--- config.mk ---
export PLATFORM = ihp-sg13g2
export DESIGN_NAME = csa_sub16_seq
export DESIGN_NICKNAME = d
export VERILOG_FILES = /design/src/rtl/csa_sub16_seq.sv
export SDC_FILE = /design/constraint.sdc
export NUM_CORES = 1
export LEC_CHECK = 0
export ABC_CLOCK_PERIOD_IN_PS = 1750
export BUFFER_PORTS_ARGS = -buffer_cell sg13g2_buf_2
export CELL_PAD_IN_SITES_DETAIL_PLACEMENT = 1
export CELL_PAD_IN_SITES_GLOBAL_PLACEMENT = 1
export CORE_UTILIZATION = 45
export DETAILED_ROUTE_END_ITERATION = 12
export PLACE_DENSITY_LB_ADDON = 0.08
export SLEW_MARGIN = 15
export SYNTH_ARGS = -nofsm -noshare
export SYNTH_HDL_FRONTEND = slang
export SYNTH_SLANG_ARGS = --single-unit
--- constraint.sdc ---
create_clock -name clk -period 1.75 [get_ports clk]
set_input_delay 0.0875 -clock clk [delete_from_list [all_inputs] [get_ports clk]]
set_output_delay 0.0875 -clock clk [all_outputs]
set_load 0.02 [all_outputs]
--- src/rtl/csa_sub16_seq.sv ---
// Slice-serial subtractor: diff = a - b - borrow_in computed as a + ~b + ~borrow_in,
// one carry-select SLICE-bit group per clock, with valid/ready handshakes on both sides.
module csa_sub16_seq #(
  parameter int unsigned WIDTH = 16,
  parameter int unsigned SLICE = 4
) (
  input  logic             clk,
  input  logic             rst_n,
  input  logic             in_valid,
  output logic             in_ready,
  input  logic [WIDTH-1:0] a,
  input  logic [WIDTH-1:0] b,
  input  logic             borrow_in,
  output logic             out_valid,
  input  logic             out_ready,
  output logic [WIDTH-1:0] diff,
  output logic             borrow_out,
  output logic             overflow,
  output logic             zero
);

  localparam int unsigned NSLICE = WIDTH / SLICE;
  localparam int unsigned CntW   = (NSLICE > 1) ? $clog2(NSLICE) : 1;
  localparam int unsigned Msb    = WIDTH - 1;

  typedef enum logic [1:0] {StIdle, StCalc, StDone} state_e;

  state_e           state_q, state_d;
  logic [WIDTH-1:0] a_q, a_d;
  logic [WIDTH-1:0] nb_q, nb_d;
  logic [WIDTH-1:0] diff_q, diff_wr;
  logic             carry_q, carry_d;
  logic [CntW-1:0]  cnt_q, cnt_d;
  logic             borrow_q, borrow_d;
  logic             overflow_q, overflow_d;
  logic             zero_q, zero_d;

  logic [SLICE-1:0] a_sl  [NSLICE];
  logic [SLICE-1:0] nb_sl [NSLICE];
  logic [SLICE-1:0] a_k, nb_k, sel_s;
  logic [SLICE:0]   sum0, sum1;
  logic             sel_c, calc_last;

  for (genvar k = 0; k < NSLICE; k++) begin : g_slice
    assign a_sl[k]  = a_q[k*SLICE +: SLICE];
    assign nb_sl[k] = nb_q[k*SLICE +: SLICE];
    // Only the slice addressed by the counter is overwritten; others hold.
    assign diff_wr[k*SLICE +: SLICE] = (state_q == StCalc && cnt_q == CntW'(k)) ?
                                       sel_s : diff_q[k*SLICE +: SLICE];
  end

  // Both carry-in candidates are formed up front; the running carry picks one.
  assign a_k   = a_sl[cnt_q];
  assign nb_k  = nb_sl[cnt_q];
  assign sum0  = {1'b0, a_k} + {1'b0, nb_k};
  assign sum1  = {1'b0, a_k} + {1'b0, nb_k} + (SLICE+1)'(1);
  assign sel_s = carry_q ? sum1[SLICE-1:0] : sum0[SLICE-1:0];
  assign sel_c = carry_q ? sum1[SLICE] : sum0[SLICE];

  assign calc_last = (cnt_q == CntW'(NSLICE - 1));

  always_comb begin
    state_d    = state_q;
    a_d        = a_q;
    nb_d       = nb_q;
    carry_d    = carry_q;
    cnt_d      = cnt_q;
    borrow_d   = borrow_q;
    overflow_d = overflow_q;
    zero_d     = zero_q;
    unique case (state_q)
      StIdle: begin
        if (in_valid) begin
          a_d     = a;
          nb_d    = ~b;
          carry_d = ~borrow_in;
          cnt_d   = '0;
          state_d = StCalc;
        end
      end
      StCalc: begin
        carry_d = sel_c;
        cnt_d   = cnt_q + CntW'(1);
        if (calc_last) begin
          cnt_d      = '0;
          state_d    = StDone;
          borrow_d   = ~sel_c;
          // b's sign bit is the complement of the stored ~b sign bit.
          overflow_d = (a_q[Msb] == nb_q[Msb]) && (diff_wr[Msb] != a_q[Msb]);
          zero_d     = (diff_wr == '0);
        end
      end
      StDone: begin
        if (out_ready) begin
          state_d = StIdle;
        end
      end
      default: state_d = StIdle;
    endcase
  end

  always_ff @(posedge clk or negedge rst_n) begin
    if (!rst_n) begin
      state_q    <= StIdle;
      a_q        <= '0;
      nb_q       <= '0;
      diff_q     <= '0;
      carry_q    <= 1'b0;
      cnt_q      <= '0;
      borrow_q   <= 1'b0;
      overflow_q <= 1'b0;
      zero_q     <= 1'b0;
    end else begin
      state_q    <= state_d;
      a_q        <= a_d;
      nb_q       <= nb_d;
      diff_q     <= diff_wr;
      carry_q    <= carry_d;
      cnt_q      <= cnt_d;
      borrow_q   <= borrow_d;
      overflow_q <= overflow_d;
      zero_q     <= zero_d;
    end
  end

  assign in_ready   = (state_q == StIdle);
  assign out_valid  = (state_q == StDone);
  assign diff       = diff_q;
  assign borrow_out = borrow_q;
  assign overflow   = overflow_q;
  assign zero       = zero_q;

endmodule

--- ihp-sg13g2_excerpts/config.mk ---
# From ihp-sg13g2/config.mk (excerpt)
# A value set with ?= is a default, which the design's own settings replace.
export DONT_USE_CELLS += \
sg13g2_lgcp_1 \
sg13g2_sighold \
sg13g2_slgcp_1 \
sg13g2_dfrbp_2
export MIN_ROUTING_LAYER    ?= Metal2
export MAX_ROUTING_LAYER    ?= Metal5
--- ihp-sg13g2_excerpts/tech.lef ---
# From ihp-sg13g2/lef/sg13g2_tech.lef (excerpt)
LAYER Metal1
  TYPE ROUTING ;
  DIRECTION HORIZONTAL ;
  PITCH 0.42 ;
  WIDTH 0.16 ;
END Metal1
LAYER Metal2
  TYPE ROUTING ;
  DIRECTION VERTICAL ;
  PITCH 0.48 ;
  WIDTH 0.20 ;
END Metal2
LAYER Metal3
  TYPE ROUTING ;
  DIRECTION HORIZONTAL ;
  PITCH 0.42 ;
  WIDTH 0.20 ;
END Metal3
LAYER Metal4
  TYPE ROUTING ;
  DIRECTION VERTICAL ;
  PITCH 0.48 ;
  WIDTH 0.20 ;
END Metal4
LAYER Metal5
  TYPE ROUTING ;
  DIRECTION HORIZONTAL ;
  PITCH 0.42 ;
  WIDTH 0.20 ;
END Metal5
# From ihp-sg13g2/lef/sg13g2_stdcell.lef (excerpt)
SITE CoreSite
  CLASS CORE ;
  SIZE 0.48 BY 3.78 ;
END CoreSite
--- ihp-sg13g2_excerpts/setRC.tcl ---
# From ihp-sg13g2/setRC.tcl (excerpt)
# kohm/um and pF/um, for estimates until the routed wires are extracted.
set_layer_rc -layer Metal2 -resistance 2.53519E-03 -capacitance 1.69121E-04
set_layer_rc -layer Metal3 -resistance 1.54329E-03 -capacitance 1.82832E-04
set_layer_rc -layer Metal4 -resistance 6.31424E-04 -capacitance 1.66454E-04
set_layer_rc -layer Metal5 -resistance 6.84051E-04 -capacitance 8.57431E-05
set_wire_rc -signal -resistance 2.07259E-03 -capacitance 1.73072E-04
set_wire_rc -clock -resistance 2.48603E-03 -capacitance 1.44812E-04
--- ihp-sg13g2_excerpts/cells.lib ---
/* An excerpt, not the whole library; the values are those that the flow read. It holds, for a
   selection of cell families, the type with the most total area after synthesis of the first run.
   Some cells of the worst setup path after synthesis of the first run are included. Some of that
   path's arcs have their delay table, with only the index points near the path's slews and loads.
   Of an arc's conditions, only those that set its delay on the path are kept. Other cells,
   attributes and tables are omitted. */
/* ihp-sg13g2/lib/sg13g2_stdcell_typ_1p20V_25C.lib */
library (sg13g2_stdcell_typ_1p20V_25C) {
  delay_model : table_lookup;
  capacitive_load_unit (1,pf);
  leakage_power_unit : "1pW";
  time_unit : "1ns";
  voltage_unit : "1V";
  nom_temperature : 25;
  nom_voltage : 1.2;
  operating_conditions (sg13g2_stdcell_typ_1p20V_25C) {
    process : 1;
    temperature : 25;
    voltage : 1.2;
  }
  lu_table_template (TIMING_DELAY_7x7ds1) {
    variable_1 : input_net_transition;
    variable_2 : total_output_net_capacitance;
  }
  cell (sg13g2_a21oi_1) {
    area : 9.072;
    pin (Y) {
      direction : "output";
      function : "!((A1*A2)+B1)";
      timing () {
        related_pin : "A2";
        timing_sense : negative_unate;
        timing_type : combinational;
        cell_rise (TIMING_DELAY_7x7ds1) {
          index_1 ("0.0186, 0.0966");
          index_2 ("0.001, 0.0234");
          values ( \
            "0.0549455, 0.186451", \
            "0.0831245, 0.219637" \
          );
        }
      }
    }
    pin (A1) {
      direction : "input";
      capacitance : 0.00301392;
    }
    pin (A2) {
      direction : "input";
      capacitance : 0.00304949;
    }
    pin (B1) {
      direction : "input";
      capacitance : 0.00287829;
    }
  }
  cell (sg13g2_buf_16) {
    area : 45.36;
    pin (X) {
      direction : "output";
      function : "A";
      timing () {
        related_pin : "A";
        timing_sense : positive_unate;
        timing_type : combinational;
        cell_rise (TIMING_DELAY_7x7ds1) {
          index_1 ("0.0186, 0.0966");
          index_2 ("0.001, 0.3744");
          values ( \
            "0.0559696, 0.129942", \
            "0.09361, 0.168776" \
          );
        }
      }
    }
    pin (A) {
      direction : "input";
      capacitance : 0.0170499;
    }
  }
  cell (sg13g2_dfrbpq_1) {
    area : 48.9888;
    cell_leakage_power : 510.516;
    pin (Q) {
      direction : "output";
      function : "IQ";
      timing () {
        related_pin : "CLK";
        timing_sense : non_unate;
        timing_type : rising_edge;
        cell_rise (TIMING_DELAY_7x7ds1) {
          index_1 ("0.0186, 0.0966");
          index_2 ("0.001, 0.0234");
          values ( \
            "0.156312, 0.221556", \
            "0.193883, 0.259702" \
          );
        }
      }
    }
    pin (CLK) {
      direction : "input";
      capacitance : 0.00276968;
    }
    pin (D) {
      direction : "input";
      capacitance : 0.00141962;
    }
    pin (RESET_B) {
      direction : "input";
      capacitance : 0.00508666;
    }
    ff (IQ,IQN) {
      clear : "RESET_B'";
      clocked_on : "CLK";
      next_state : "D";
    }
  }
  cell (sg13g2_mux2_1) {
    area : 18.144;
    cell_leakage_power : 246.339;
    pin (X) {
      direction : "output";
      function : "(!S*A0)+(S*A1)";
    }
    pin (A0) {
      direction : "input";
      capacitance : 0.00278055;
    }
    pin (A1) {
      direction : "input";
      capacitance : 0.00288461;
    }
    pin (S) {
      direction : "input";
      capacitance : 0.00505031;
    }
  }
  cell (sg13g2_mux4_1) {
    area : 38.1024;
    pin (X) {
      direction : "output";
      function : "(A0*(!S0*!S1))+(A1*(S0*!S1))+(A2*(!S0*S1))+(A3*(S0*S1))";
      timing () {
        related_pin : "S0";
        timing_sense : negative_unate;
        timing_type : combinational;
        when : "(A2 * !A3 * S1)";
        cell_fall (TIMING_DELAY_7x7ds1) {
          index_1 ("0.0186, 0.0966");
          index_2 ("0.001, 0.0234");
          values ( \
            "0.194835, 0.275779", \
            "0.234428, 0.315231" \
          );
        }
      }
    }
    pin (A0) {
      direction : "input";
      capacitance : 0.0027824;
    }
    pin (A1) {
      direction : "input";
      capacitance : 0.00275974;
    }
    pin (A2) {
      direction : "input";
      capacitance : 0.00278105;
    }
    pin (A3) {
      direction : "input";
      capacitance : 0.00284281;
    }
    pin (S0) {
      direction : "input";
      capacitance : 0.00824878;
    }
    pin (S1) {
      direction : "input";
      capacitance : 0.00501805;
    }
  }
  cell (sg13g2_nand4_1) {
    area : 10.8864;
    pin (Y) {
      direction : "output";
      function : "!(A*B*C*D)";
      timing () {
        related_pin : "D";
        timing_sense : negative_unate;
        timing_type : combinational;
        cell_fall (TIMING_DELAY_7x7ds1) {
          index_1 ("0.0186, 0.0966, 0.174");
          index_2 ("0.001, 0.0234");
          values ( \
            "0.0829563, 0.26089", \
            "0.108794, 0.289985", \
            "0.1265, 0.313436" \
          );
        }
      }
    }
    pin (A) {
      direction : "input";
      capacitance : 0.00287103;
    }
    pin (B) {
      direction : "input";
      capacitance : 0.00301034;
    }
    pin (C) {
      direction : "input";
      capacitance : 0.00302907;
    }
    pin (D) {
      direction : "input";
      capacitance : 0.00299934;
    }
  }
  cell (sg13g2_o21ai_1) {
    area : 9.072;
    cell_leakage_power : 126.64;
    pin (Y) {
      direction : "output";
      function : "!((A1+A2)*B1)";
    }
    pin (A1) {
      direction : "input";
      capacitance : 0.00337155;
    }
    pin (A2) {
      direction : "input";
      capacitance : 0.0033406;
    }
    pin (B1) {
      direction : "input";
      capacitance : 0.00320963;
    }
  }
  cell (sg13g2_xnor2_1) {
    area : 14.5152;
    pin (Y) {
      direction : "output";
      function : "!(A^B)";
      timing () {
        related_pin : "A";
        timing_sense : non_unate;
        timing_type : combinational;
        cell_rise (TIMING_DELAY_7x7ds1) {
          index_1 ("0.0966, 0.174");
          index_2 ("0.001, 0.0234");
          values ( \
            "0.0819378, 0.218583", \
            "0.0990472, 0.246367" \
          );
        }
      }
    }
    pin (A) {
      direction : "input";
      capacitance : 0.00562179;
    }
    pin (B) {
      direction : "input";
      capacitance : 0.00508831;
    }
  }
  cell (sg13g2_xor2_1) {
    area : 14.5152;
    pin (X) {
      direction : "output";
      function : "(A^B)";
      timing () {
        related_pin : "B";
        timing_sense : positive_unate;
        timing_type : combinational;
        when : "!A";
        cell_rise (TIMING_DELAY_7x7ds1) {
          index_1 ("0.0966, 0.174");
          index_2 ("0.001, 0.0234");
          values ( \
            "0.106176, 0.236836", \
            "0.127468, 0.258204" \
          );
        }
      }
    }
    pin (A) {
      direction : "input";
      capacitance : 0.00574527;
    }
    pin (B) {
      direction : "input";
      capacitance : 0.00513561;
    }
  }
}
== Word-level counts from Yosys, hierarchy flattened ==
Cells that the tools add are included.

* Register bits after elaboration: 56
* Bits of input ports: 37
* Word-level logic and storage cells: 61
* Output and inout bits: 21

* Eq/ne operators: 10
* Reductions and logical operators: 13
* Bitwise operators: 4
* Multiplexer cells: 21
* $lt $le $gt $ge: 1
* $add $sub $neg: 3

{| class="wikitable"
|+ Operator list
! kind !! number
|-
| $mux 4 || 9
|-
| $bmux 4 s2 || 2
|-
| $logic_not 16->1 || 1
|-
| $not 16->16 || 1
|-
| $mux 2 || 5
|-
| $eq 2x2->1 const B || 3
|-
| $pmux 2 s3 || 1
|-
| $reduce_and 2->1 || 3
|-
| $add 4x4->5 || 1
|-
| $add 5x1->5 const B || 1
|-
| $logic_and 1x1->1 || 5
|-
| $eq 2x1->1 const B || 2
|-
| $logic_not 2->1 || 2
|-
| $ne 2x2->1 const B || 2
|-
| $pmux 2 s2 || 1
|-
| $ge 3x3->1 const B || 1
|-
| $not 2->3 || 1
|-
| $reduce_and 3->1 || 1
|-
| $add 2x1->2 const B || 1
|-
| $mux 1 || 2
|-
| $ne 2x1->1 const B || 1
|-
| $not 1->1 || 2
|-
| $pmux 1 s2 || 1
|-
| $reduce_bool 2->1 || 1
|-
| other kinds (2) || 2
|}

== Depth between registers and ports, before layout ==
Gate-level depths: netlist of the first run.

* Depth in word-level cells: 10
* Gate-level depth with buffers: 9
* Gate-level depth less buffers: 7

== Least setup slack after synthesis of the first run ==
No wires, ideal clock.

* Kind: register to register
* Start point: reg cnt_q[0]
* End point: reg overflow_q (netlist: overflow)
* Setup time: 0.123 ns
* Setup slack: 0.117 ns
* Data arrival time: 1.510 ns
* Buffers on the path: 1
* Data required time: 1.627 ns
* Cell stages (with the launch flop): 9
* Cells stage by stage: dfrbpq_1 > buf_16 > mux4_1 > xor2_1 > nand4_1 > xnor2_1 > xor2_1 > mux2_1 > a21oi_1

* Word-level cells in the longest chain between the ends: 10

{| class="wikitable"
|+ RTL lines
! element !! line !! source
|-
| start, declared || 33 || <nowiki>logic [CntW-1:0] cnt_q, cnt_d;</nowiki>
|-
| start signal, assigned || 119 || <nowiki>cnt_q <= cnt_d;</nowiki>
|-
| $not 2->3 (implied by the code) || 53, 54 ||
|-
| $bmux 4 s2, on equally long branches || 53, 54 ||
|-
| $mux 4, on equally long branches (2 in a row) || 53, 54 ||
|-
| $add 4x4->5 || 55, 56 ||
|-
| $add 5x1->5 || 56 || <nowiki>assign sum1 = {1'b0, a_k} + {1'b0, nb_k} + (SLICE+1)'(1);</nowiki>
|-
| $mux 4 || 57 || <nowiki>assign sel_s = carry_q ? sum1[SLICE-1:0] : sum0[SLICE-1:0];</nowiki>
|-
| $mux 4 || 48 || <nowiki>assign diff_wr[k*SLICE +: SLICE] = (state_q == StCalc && cnt_q == CntW'(k)) ?</nowiki>
|-
| $ne 1x1->1 || 89 || <nowiki>overflow_d = (a_q[Msb] == nb_q[Msb]) && (diff_wr[Msb] != a_q[Msb]);</nowiki>
|-
| $logic_and 1x1->1 || 89 ||
|-
| end signal, assigned || 121 || <nowiki>overflow_q <= overflow_d;</nowiki>
|-
| end, declared || 35 || <nowiki>logic overflow_q, overflow_d;</nowiki>
|}

Parallel ways exist; a longest one is shown, timed or not. The select of a mux whose other input is x is not followed.
A chain may end at the register's enable or synchronous reset.

== Worst setup path in the final report of the first run ==
* Start point: reg cnt_q[0]
* End point: reg zero_q (netlist: zero)

* Word-level cells in the longest chain between the ends: 9

{| class="wikitable"
|+ RTL lines
! element !! line !! source
|-
| $not 2->3 (implied by the code) || 53, 54 ||
|-
| $bmux 4 s2, on equally long branches || 53, 54 ||
|-
| $mux 4, on equally long branches (2 in a row) || 53, 54 ||
|-
| $add 4x4->5 || 55, 56 ||
|-
| $add 5x1->5 || 56 ||
|-
| $mux 4 || 57 ||
|-
| $mux 4 (*) || 48 ||
|-
| net diff_wr[1] || 31 || <nowiki>logic [WIDTH-1:0] diff_q, diff_wr;</nowiki>
|-
| $logic_not 16->1 (*) || 90 || <nowiki>zero_d = (diff_wr == '0);</nowiki>
|-
| end signal, assigned || 122 || <nowiki>zero_q <= zero_d;</nowiki>
|-
| end, declared || 36 || <nowiki>logic zero_q, zero_d;</nowiki>
|}

The timed path passes the listed nets; every way through them passes the cells marked *. The select of a mux whose other input is x is not followed.

== Use of the excerpt's cells after synthesis of the first run ==
{| class="wikitable"
|+ Cells by type
! cell !! number !! area (um^2)
|-
| dfrbpq_1 || 56 || 2743.4
|-
| mux2_1 || 35 || 635.0
|-
| mux4_1 || 8 || 304.8
|-
| o21ai_1 || 23 || 208.7
|-
| xor2_1 || 5 || 72.6
|-
| a21oi_1 || 6 || 54.4
|-
| buf_16 || 1 || 45.4
|-
| xnor2_1 || 3 || 43.5
|-
| nand4_1 || 1 || 10.9
|-
| types not in the excerpt (16) || 84 || 747.5
|-
| total || 222 || 4866.1
|}

== Slew, load and delay along the worst setup path after synthesis of the first run ==
No wires, ideal clock.

* Kind: register to register
* Launch clock arrival: 0.0000 ns

{| class="wikitable"
|+ Arc by arc
! cell !! arc !! edges !! slew at the input (ns) !! fanout !! load capacitance (pF) !! arc delay (ns) !! arrival at the output (ns)
|-
| dfrbpq_1 || CLK->Q || rise->rise || 0.0000 || 1 || 0.0173 || 0.1948 || 0.1948
|-
| buf_16 || A->X || rise->rise || 0.0798 || 6 || 0.0531 || 0.0960 || 0.2908
|-
| mux4_1 || S0->X || rise->fall || 0.0298 || 6 || 0.0208 || 0.2721 || 0.5629
|-
| xor2_1 || A->X || fall->rise || 0.0930 || 2 || 0.0082 || 0.1300 || 0.6929
|-
| nand4_1 || D->Y || rise->fall || 0.1005 || 3 || 0.0114 || 0.1936 || 0.8864
|-
| xnor2_1 || A->Y || fall->rise || 0.1638 || 2 || 0.0103 || 0.1574 || 1.0439
|-
| xor2_1 || B->X || rise->rise || 0.1257 || 5 || 0.0167 || 0.2058 || 1.2497
|-
| mux2_1 || S->X || rise->fall || 0.1657 || 1 || 0.0030 || 0.1969 || 1.4466
|-
| a21oi_1 || A2->Y || fall->rise || 0.0354 || 1 || 0.0014 || 0.0634 || 1.5100
|}

* Data arrival time: 1.5100 ns
* Data required time: 1.6268 ns
* Setup slack: 0.1168 ns

==> impl.org, run 1 <==
** Routing
- The detail route stage leaves a number of antenna-violating nets equal to 0.
- Routed length on Metal3 :: 3810 µm
- In the routed layout, each cell is associated on average with a via count of 5.85.
- Overall routed net length :: 9010 µm
- Residual DRC count :: 0
- Metal2 layer wirelength in the final routing :: 5120 µm
- Detail-routed net length per standard cell :: 26.8 µm
- The pre-antenna-repair detailed-routing pass consisted of 4 iterations.
- The detailed router finished its first iteration with 81 violations.
- Detailed routing inserted a total of 1967 vias.
- Wire segments on Metal4 add up to 80 µm in the final route.

** Yosys
- Main synth FF type :: dfrbpq_1
- Sequential-to-total area share from yosys stat :: 56.4%
- Average footprint of a synthesized cell :: 21.9 µm²
- Synthesis produced a netlist whose cell count is 222.
- Synthesized cell area :: 0.00487 mm²
- Count of yosys warnings during synthesis :: 1
- The number of different library cells used by synthesis comes to 25.
- Counting every net in the synthesized netlist gives 259.
- Yosys reg bits :: 56

** Worst setup path
- At the worst endpoint, the arrival time is 1.74 ns.
- The critical path starts at cnt_q[0].
- Sort of element at the start of the critical path :: flop
- Critical Setup Path Class :: reg2reg
- CP max FO :: 7
- Worst R2R Start :: cnt_q[0]
- The worst setup path is captured at a flop.
- The endpoint identified for the worst register-to-register timing path is zero.
- Required time of the critical path :: 1.86 ns
- Worst-case reg-to-reg path depth :: 9
- Setup slack on the worst reg-to-reg path comes out at 0.12 ns.
- Following the worst setup path forward leads to its endpoint at zero.

** Clock network
- For the worst-skew pair, the clock arrives at the later sink with an insertion delay of 0.24 ns.
- Maximum clock path buffer count :: 2
- Clock tree synthesis selected as its root buffer the cell buf_4.
- CTS saw 56 sinks.
- TritonCTS clock tree :: built
- The clock tree synthesis step divided the H-tree into 3 levels.
- Clock-pin slew was measured on the worst setup and hold paths at 0.05 ns.
- Counting the buffers created by CTS gives 9.

** Timing
- Setup violations remaining at the end of the flow were counted as 0.
- Crit path time final :: 1.63 ns
- The number of max-fanout violations in the final report was 0.
- Static timing analysis puts the maximum clock frequency at 614 MHz.
- For the pin with the worst max-slew slack, the measured transition is 0.304 ns.
- Number of max-slew violations in the final report :: 0
- In this run the tightest slew margin relative to its limit is 87.9%.
- After layout, the worst path uses 93.1% of the clock period.
- The number of endpoints with negative hold slack in the final report was 0.
- For the final database, setup skew stands at 0.00424 ns.

** Layout
- Final core utilization :: 56.3%
- The area growth from synthesis to layout is 22.5%.
- Leaving out fill and tap cells, the most frequent cells in the layout are buf_2, dfrbpq_1, buf_1.
- Number of nets at the end of the flow :: 375
- In the final layout, the multi-input gates occupy 0.00193 mm².
- Number of fill cells in the layout :: 658
- The number of antenna diodes in the final layout is 0.
- In the final layout, flip-flops and latches occupy 0.00275 mm².
- The post-route netlist has 22.3% of its cells at a drive strength greater than 1.
- The library cell used most frequently in the layout, excluding fill and tap cells, is buf_2.

** Die
- The die covers 0.0193 mm².
- Area of the core :: 0.0106 mm²
- The initial utilization of the core area, before any placement, comes to 46.0%.
- 58 I/O pins were placed.
- Row count :: 27
- TAP cells :: 0
- From left edge to right edge, the die measures 139 µm.
- Vert. Die Dim :: 139 µm

** Global routing
- Residual overflow from global routing :: 0
- The first global-routing pass estimated 14400 µm of wire.
- Maximum number of pins on one net before global-route repair :: 9
- The via count of the first global-routing pass was 2177.
- The number of antenna violations at the first check in global routing came to 0.
- GRT Overall Usage :: 6.58%

** Run status
- Result of the run :: finished clean

** Hold path
- Hold WC Path Type :: in2async

** Placement
- During placement, the flow inserted port buffers numbering 57.
- HPWL reported at the end of detailed placement :: 7040 µm
- At the end of routability-driven placement, the weighted congestion stood at 0.491.

** Run
- Max Cap Viol :: 0
metrics by stage:
| stage | worst slack, ns | instance area, µm² | setup TNS, ns | std cells | hold WS (ns) |
|---|---|---|---|---|---|
| final | 0.121 | 5960 | 0 | 336 | 0.0363 |
| after global routing | -0.0102 | 5960 | -0.0102 | 336 | 0.0158 |
| after CTS | 0.0137 | 5890 | 0 | 329 | 0.00350 |
| after detailed placement | 0.0276 | 5510 | 0 | 305 | 0.232 |
| after global placement | 0.106 | 5510 | 0 | 305 | 0.228 |
| after floorplan | 0.117 | 4870 | 0 | 222 | 0.169 |
cells by family after synthesis:
family,share of synthesized area (%)
xor+xnor,2.39
simple gates,11.3
compound gates,6.67
buf+inv,3.99
flops,56.4
mux,19.3
worst max-delay path, stage by stage (launching register included):
cell      delay [ns]
dfrbpq_2        0.20
buf_8           0.09
mux4_1          0.22
buf_1           0.12
a21oi_1         0.12
nor2_1          0.10
xor2_1          0.20
mux2_1          0.17
or4_1           0.21
o21ai_1         0.08
how the worst min path moves through the flow:
stage | start | endpoint | cells after the start
6_report | rst_n | a_q[8] | 1
5_1_grt | a[6] | a_q[6] | 2
4_1_cts | b[12] | nb_q[12] | 2
3_5_place_dp | b[1] | nb_q[1] | 2
3_3_place_gp | b[7] | nb_q[7] | 2
2_1_floorplan | b[4] | nb_q[4] | 1
state kept, by name (all words and copies together) (netlist names):
| signal | flops |
|---|---|
| a_q | 16 |
| diff | 16 |
| nb_q | 16 |
| cnt_q | 2 |
| state_q | 2 |
| borrow_out | 1 |
| carry_q | 1 |
| overflow | 1 |
| zero | 1 |
final cells by class:
type / instances / share of cell area (%)
timing repair buffer: 116 / 18.8
sequential: 56 / 46.1
clock buffer: 9 / 2.19
multi-input combinational: 150 / 32.5
inverter: 5 / 0.457
repair_timing:
action                     in CTS  in global routing
hold endpoints to repair       15                  1
resized for setup               0                  5
hold buffers                   15                  1
setup buffers                   0                  7
setup endpoints to repair       0                  4
synth_stat cells, types with 3 or more instances:
cell type | instances | share of area, %
dfrbpq_1 | 56 | 56
nor2_1 | 15 | 2.2
mux4_1 | 8 | 6.3
buf_1 | 7 | 1.0
and3_1 | 3 | 0.78
a21oi_1 | 6 | 1.1
inv_1 | 5 | 0.56
xnor2_1 | 3 | 0.89
nand2_1 | 23 | 3.4
nand2b_1 | 4 | 0.75
or2_1 | 5 | 0.93
o21ai_1 | 23 | 4.3
buf_8 | 3 | 1.5
nand3_1 | 5 | 0.93
mux2_1 | 35 | 13
xor2_1 | 5 | 1.5
nor2b_1 | 3 | 0.56
layer usage:
metal | track usage, % | share of wire (%)
Metal2 | 17.6 | 57
Metal3 | 9.70 | 42
Metal4 | 0 | 0.89
Metal5 | 0 | 0
Power of run 1 is left out: the tool's default activity adds up to more than one toggle a clock period on the data nets, which glitch-free logic cannot reach.
==> run 2, diff against run 1 <==
Settings changed: ABC_CLOCK_PERIOD_IN_PS 1750 to 1900, CORE_UTILIZATION 45 to 49.
Clock period 1.75 ns to 1.9 ns, I/O delays scaled along.
==> run 2 against run 1 <==
  * First-iteration DRC count up 41%
  * Design area down 1.1%
  * Die area down 6.1%
  * Via count up 0.31%
  * Critical path type unchanged
  * Critical endpoint is now diff[7]
==> impl.org, run 2 (synthesis results as in run 1) <==
** Timing
- The number of setup violations in the final report is 0 (unchanged).
- The worst setup slack after layout is 0.115 ns (was 0.121 ns).
- The clock skew is 0.00580 ns (was 0.00424 ns).
- The final count of pins violating max slew came to 0 (unchanged).
- Max-Slew Margin vs Limit :: 88.1% (was 87.9%)
- The shortest clock period the worst path allows after layout came to 1.78 ns (was 1.63 ns).
- Maximum operating frequency :: 560 MHz (was 614 MHz)
- Worst Hold Slack :: 0.0485 ns (was 0.0363 ns)
- Tightest Pin Transition :: 0.299 ns (was 0.304 ns)
- The final critical-path share of the clock period was 93.9% (was 93.1%).
- Number of max-fanout violations in the final report :: 0 (unchanged)
- Final hold violations :: 0 (unchanged)

** Worst setup path
- The cell family with the largest share of critical-path delay is XOR/XNOR gates (was multiplexers).
- The highest cell delay on the worst timing path was 0.25 ns (was 0.22 ns).
- The type of element capturing the critical path is a flop (unchanged).
- The worst path buffer plus inverter count came to 4 (was 2).
- The data required time of the critical path was 2.02 ns (was 1.86 ns).
- CP max FO :: 6 (was 7)
- Ordered cell list for the critical path: buf_2 > mux4_1 > xor2_1 > nand4_1 > buf_2 > xnor2_1 > xor2_1 > buf_1 > buf_1 > mux2_1 (was buf_8 > mux4_1 > buf_1 > a21oi_1 > nor2_1 > xor2_1 > mux2_1 > or4_1 > o21ai_1).
- Library cell contributing the largest single delay on the critical path :: dfrbpq_1 (was mux4_1)
- Sort of element at the start of the critical path :: flop (unchanged)
- Critical Setup Path Class :: reg2reg (unchanged)
- Arrival @ worst endpoint :: 1.91 ns (was 1.74 ns)

** Clock network
- The number of clock sinks is 56 (unchanged).
- The CTS buffer count is 9 (unchanged).
- # H-tree levels :: 3 (unchanged)
- The TritonCTS clock tree is built (unchanged).
- Worst-path clk slew :: 0.05 ns (about the same)
- The clock network latency to the later pin of the worst-skew pair came to 0.24 ns (about the same).
- Maximum clock path buffer count :: 2 (unchanged)
- The clock tree root driver cell was buf_4 (unchanged).

** Layout
- The final instance area came to 0.00589 mm² (was 0.00596 mm²).
- Number of nets at the end of the flow :: 369 (was 375)
- Most common cell after layout, fill and taps aside :: buf_2 (unchanged)
- Number of fill cells in the layout :: 568 (was 658)
- Share of cells above drive strength 1 :: 21.8% (was 22.3%)
- Final core utilization :: 62.8% (was 56.3%)
- Synth-to-Final Area Change :: 21.1% (was 22.5%)
- Highest-count cells in the layout ignoring fill and taps :: buf_2, dfrbpq_1, mux2_1 (was buf_2, dfrbpq_1, buf_1)
- The final antenna diode count is 0 (unchanged).

** Die
- TAP cells :: 0 (unchanged)
- Number of placed I/O pins :: 58 (unchanged)
- The number of core rows came to 25 (was 27).
- Die area :: 0.0181 mm² (was 0.0193 mm²)
- Area of the core :: 0.00939 mm² (was 0.0106 mm²)
- The die outline width was 135 µm (was 139 µm).
- The initial core utilization came to 51.8% (was 46.0%).
- Vert. Die Dim :: 135 µm (was 139 µm)

** Global routing
- The via count of the first global-routing pass is 2215 (was 2177).
- First-pass GRT wire length :: 14200 µm (was 14400 µm)
- Antenna violations before repair :: 0 (unchanged)
- The total congestion overflow after global routing came to 0 (unchanged).
- Maximum number of pins on one net before global-route repair :: 9 (unchanged)
- GRT Overall Usage :: 7.10% (was 6.58%)

** Placement
- IO Port Bufs :: 57 (unchanged)
- The last weighted congestion value of the routability-driven placer is 0.522 (was 0.491).
- The pre-CTS setup slack is -0.0315 ns (was 0.0276 ns).
- The cell area after placement is 0.00545 mm² (was 0.00551 mm²).
- The detailed placer's ending HPWL came to 7040 µm (about the same).

** Routing
- Metal2 layer wirelength in the final routing :: 5040 µm (was 5120 µm)
- The total number of vias was 1973 (was 1967).
- Overall routed net length :: 9010 µm (about the same)
- ANT nets after route :: 0 (unchanged)
- The Metal3 layer wire length in the routed design came to 3870 µm (was 3810 µm).
- The highest metal layer with signal wires is Metal4 (unchanged).
- The routed length on Metal4 came to 101 µm (was 80 µm).
- Initial DRC count :: 114 (was 81)
- First-pass iteration count of the detailed router :: 4 (unchanged)
- Via count normalized by instance count :: 5.98 (was 5.85)
- Residual DRC count :: 0 (unchanged)
- The routed length per placed instance was 27.3 µm (was 26.8 µm).

** Hold path
- Hold WC Path Type :: in2reg (was in2async)

** Run status
- Result of the run: finished clean (unchanged).

** Run
- The total of max-cap violations came to 0 (unchanged).
run 2: changes by cell type in the layout (fill, tap and decap cells not counted), sizes merged:
cell	before	now
buf	109	103
run 2: layout make-up:
cell class	count	area (µm²)	share of cell area, %
Sequential cell	56	2750	46.6
Inverter	5	27.2	0.462
Multi-Input combinational cell	150	1930	32.7
Timing Repair Buffer	110	1060	18.0
Clock buffer	9	131	2.22
run 2: path summary, 6_finish.rpt:
check	startpoint	cells after the start	end	slack [ns]
worst min register to register	nb_q[12]	2	nb_q[12]	0.29
worst max register to register	cnt_q[1]	10	diff[7]	0.12
min in group asynchronous	rst_n	1	nb_q[1]	0.10
max in group asynchronous	rst_n	4	a_q[2]	1.24
worst max-delay path	cnt_q[1]	10	diff[7]	0.12
worst min-delay path	a[14]	2	a_q[14]	0.05
run 2: per-stage QoR:
| step | cells | TNS, ns |
|---|---|---|
| 6_report | 330 | 0 |
| 5_1_grt | 330 | -0.0509 |
| 4_1_cts | 320 | 0 |
| 3_5_place_dp | 298 | -0.0315 |
| 3_3_place_gp | 298 | 0 |
| 2_1_floorplan | 222 | 0 |
run 2: worst reg2reg max path: stages, from the launching register on:
cell and delay [ns]:
dfrbpq_1 0.25, buf_2 0.17, mux4_1 0.21, xor2_1 0.14, nand4_1 0.13, buf_2 0.12, xnor2_1 0.14, xor2_1 0.23
buf_1 0.13, buf_1 0.07, mux2_1 0.08
run 2: routing by layer:
layer | up-vias | global-route usage (%)
Metal2 | 895 | 18.3
Metal4 | 0 | 0
Metal3 | 22 | 11.0
Metal5 | - | 0
Metal1 | 1056 | -
run 2: repair_timing:
action | 4_1_cts | 5_1_grt
setup endpoints to repair | 1 | 5
setup buffers | 0 | 7
pin swaps | 0 | 2
hold endpoints to repair | 13 | 3
hold buffers | 13 | 3
resized for setup | 1 | 0
Power of run 2 is left out for the same reason.
==> run 3, diff against run 2 <==
Settings changed: CORE_UTILIZATION 49 to 50, CTS_BUF_LIST set to sg13g2_buf_2.
==> run 3 against run 2 <==
  * Design area rose by 3.0%
  * First-iteration DRC count rose by 8.8%
  * Wire length rose by 5.6%
  * Sequential cell count did not move
  * Final cell count rose by 3.3%
  * Register-to-register slack improved by 0.05 ns
  * Clock skew rose by 0.0035 ns
  * Critical endpoint is now zero
==> impl.org, run 3 (synthesis results as in run 1) <==
** Run status
- Result of the run: finished clean (unchanged).

** Clock network
- The CTS buffer count is 9 (unchanged).
- TritonCTS clock tree :: built (unchanged)
- Clock root buffer master :: buf_2 (was buf_4)
- The clock network latency to the later pin of the worst-skew pair was 0.27 ns (was 0.24 ns).
- The deepest level of the CTS H-tree was 3 (unchanged).
- The number of clock sinks is 56 (unchanged).
- Maximum clock path buffer count :: 2 (unchanged)
- The clock transition at the registers of the reported paths is 0.08 ns (was 0.05 ns).

** Layout
- Final core utilization :: 65.6% (was 62.8%)
- The final instance area came to 0.00607 mm² (was 0.00589 mm²).
- The layout cell share with drive strength beyond 1 was 20.2% (was 21.8%).
- Antenna fix cells :: 0 (unchanged)
- The number of nets in the finished design is 380 (was 369).
- Synth-to-Final Area Change :: 24.7% (was 21.1%)
- Highest-count cells in the layout ignoring fill and taps: buf_2, dfrbpq_1, mux2_1 (unchanged).
- The leading cell type in the layout, fill and taps excluded is buf_2 (unchanged).

** Run
- Max Cap Viol :: 0 (unchanged)

** Placement
- HPWL reported at the end of detailed placement :: 6950 µm (was 7040 µm)
- Routability-driven placement congestion ratio :: 0.519 (was 0.522)
- The count of buffers from port buffering came to 57 (unchanged).
- The cell area after placement is 0.00541 mm² (was 0.00545 mm²).

** Hold path
- Hold WC Path Type :: in2async (was in2reg)

** Routing
- Overall routed net length :: 9520 µm (was 9010 µm)
- The routed length on Metal4 was 169 µm (was 101 µm).
- Initial DRC count :: 124 (was 114)
- The detailed-router iteration count before antenna repair is 4 (unchanged).
- Overall via count from detail_route :: 2055 (was 1973)
- Routed length on Metal3 :: 3930 µm (was 3870 µm)
- Via count normalized by instance count :: 6.03 (was 5.98)
- Metal2 layer wirelength in the final routing :: 5420 µm (was 5040 µm)
- ANT nets after route :: 0 (unchanged)
- Residual DRC count :: 0 (unchanged)
- The routed length per placed instance is 27.9 µm (was 27.3 µm).

** Die
- Number of placed I/O pins :: 58 (unchanged)
- Row count :: 25 (unchanged)
- Die area :: 0.0179 mm² (was 0.0181 mm²)
- Die width :: 134 µm (was 135 µm)
- The initial core utilization came to 52.6% (was 51.8%).
- TAP cells :: 0 (unchanged)
- Vert. Die Dim :: 134 µm (was 135 µm)
- The core area was 0.00925 mm² (was 0.00939 mm²).

** Global routing
- The number of antenna violations at the first check in global routing was 0 (unchanged).
- The total global routing track utilization was 7.28% (was 7.10%).
- Number of global-route vias before repair :: 2169 (was 2215)
- Residual overflow from global routing :: 0 (unchanged)
- The wire length of the first global-routing pass is 14300 µm (was 14200 µm).
- The maximum number of pins on one net before global-route repair is 9 (unchanged).

** Timing
- Max-Slew Margin vs Limit :: 88.7% (was 88.1%)
- The number of endpoints with negative hold slack in the final report came to 0 (unchanged).
- The number of setup violations in the final report was 0 (unchanged).
- Tcrit/Tclk final :: 91.2% (was 93.9%)
- Setup repair after global routing missed its margin :: false
- Final worst clock skew :: 0.00930 ns (was 0.00580 ns)
- The number of max-fanout violations in the final report came to 0 (unchanged).
- The final count of pins violating max slew is 0 (unchanged).
- Tightest Pin Transition :: 0.283 ns (was 0.299 ns)
- The highest achievable clock rate was 577 MHz (was 560 MHz).
- Crit path time final :: 1.73 ns (was 1.78 ns)

** Worst setup path
- Critical Setup Path Class :: reg2reg (unchanged)
- The kind of start point of the critical path is a flop (unchanged).
- Critical Path End Type :: flop (unchanged)
- The maximum net fanout on the critical path is 8 (was 6).
- The arrival time of data at the critical path endpoint is 1.88 ns (was 1.91 ns).
- Worst-case reg-to-reg path depth :: 8 (was 10)
- The data required time of the critical path was 2.05 ns (was 2.02 ns).
==> run 3: worst paths after layout <==
check	startpoint	endpoint	slack, ns
max in group asynchronous	rst_n	nb_q[10]	1.32
worst max-delay path	cnt_q[1]	zero	0.17
worst min register to register	nb_q[0]	nb_q[0]	0.30
worst max register to register	cnt_q[1]	zero	0.17
worst min-delay path	rst_n	a_q[4]	0.07
min in group clk	borrow_in	carry_q	0.10
==> run 3: area by class of cell <==
cell class                      instances  area (µm²)
Clock buffer                            9        81.6
Fill cell                             543        3190
Inverter                                5        27.2
Multi-Input combinational cell        150        1930
Sequential cell                        56        2750
Timing Repair Buffer                  121        1280
==> run 3: critical path, stage by stage (launching register included) <==
cell	delay [ns]
dfrbpq_1	0.33
mux4_1	0.30
buf_1	0.12
a21oi_1	0.15
nor2_1	0.09
xor2_1	0.17
mux2_1	0.17
or4_1	0.21
o21ai_1	0.07
==> run 3: routing by layer <==
layer | track usage [%] | share of wire, % | vias up
Metal1 | - | - | 1074
Metal5 | 0 | 0.011 | -
Metal4 | 0 | 1.8 | 2
Metal2 | 19.2 | 57 | 951
Metal3 | 10.9 | 41 | 28
==> run 3: per-stage QoR <==
stage | cells | hold WS [ns] | TNS, ns | setup WS [ns]
final | 341 | 0.0690 | 0 | 0.168
after global routing | 341 | 0.0278 | 0 | 0.0226
after CTS | 324 | 0.00120 | 0 | 0.0561
after detailed placement | 295 | 0.240 | -0.0469 | -0.0469
after global placement | 295 | 0.237 | 0 | 0.0564
after floorplan | 222 | 0.176 | 0 | 0.267
==> run 3: repair_timing <==
item / 4_1_cts / 5_1_grt
pin swaps: 2 / 1
setup endpoints to repair: 2 / 5
gates cloned: 0 / 0
hold endpoints to repair: 17 / 16
setup buffers: 3 / 1
resized for setup: 0 / 2
hold buffers: 17 / 16
Power of run 3 is left out for the same reason.
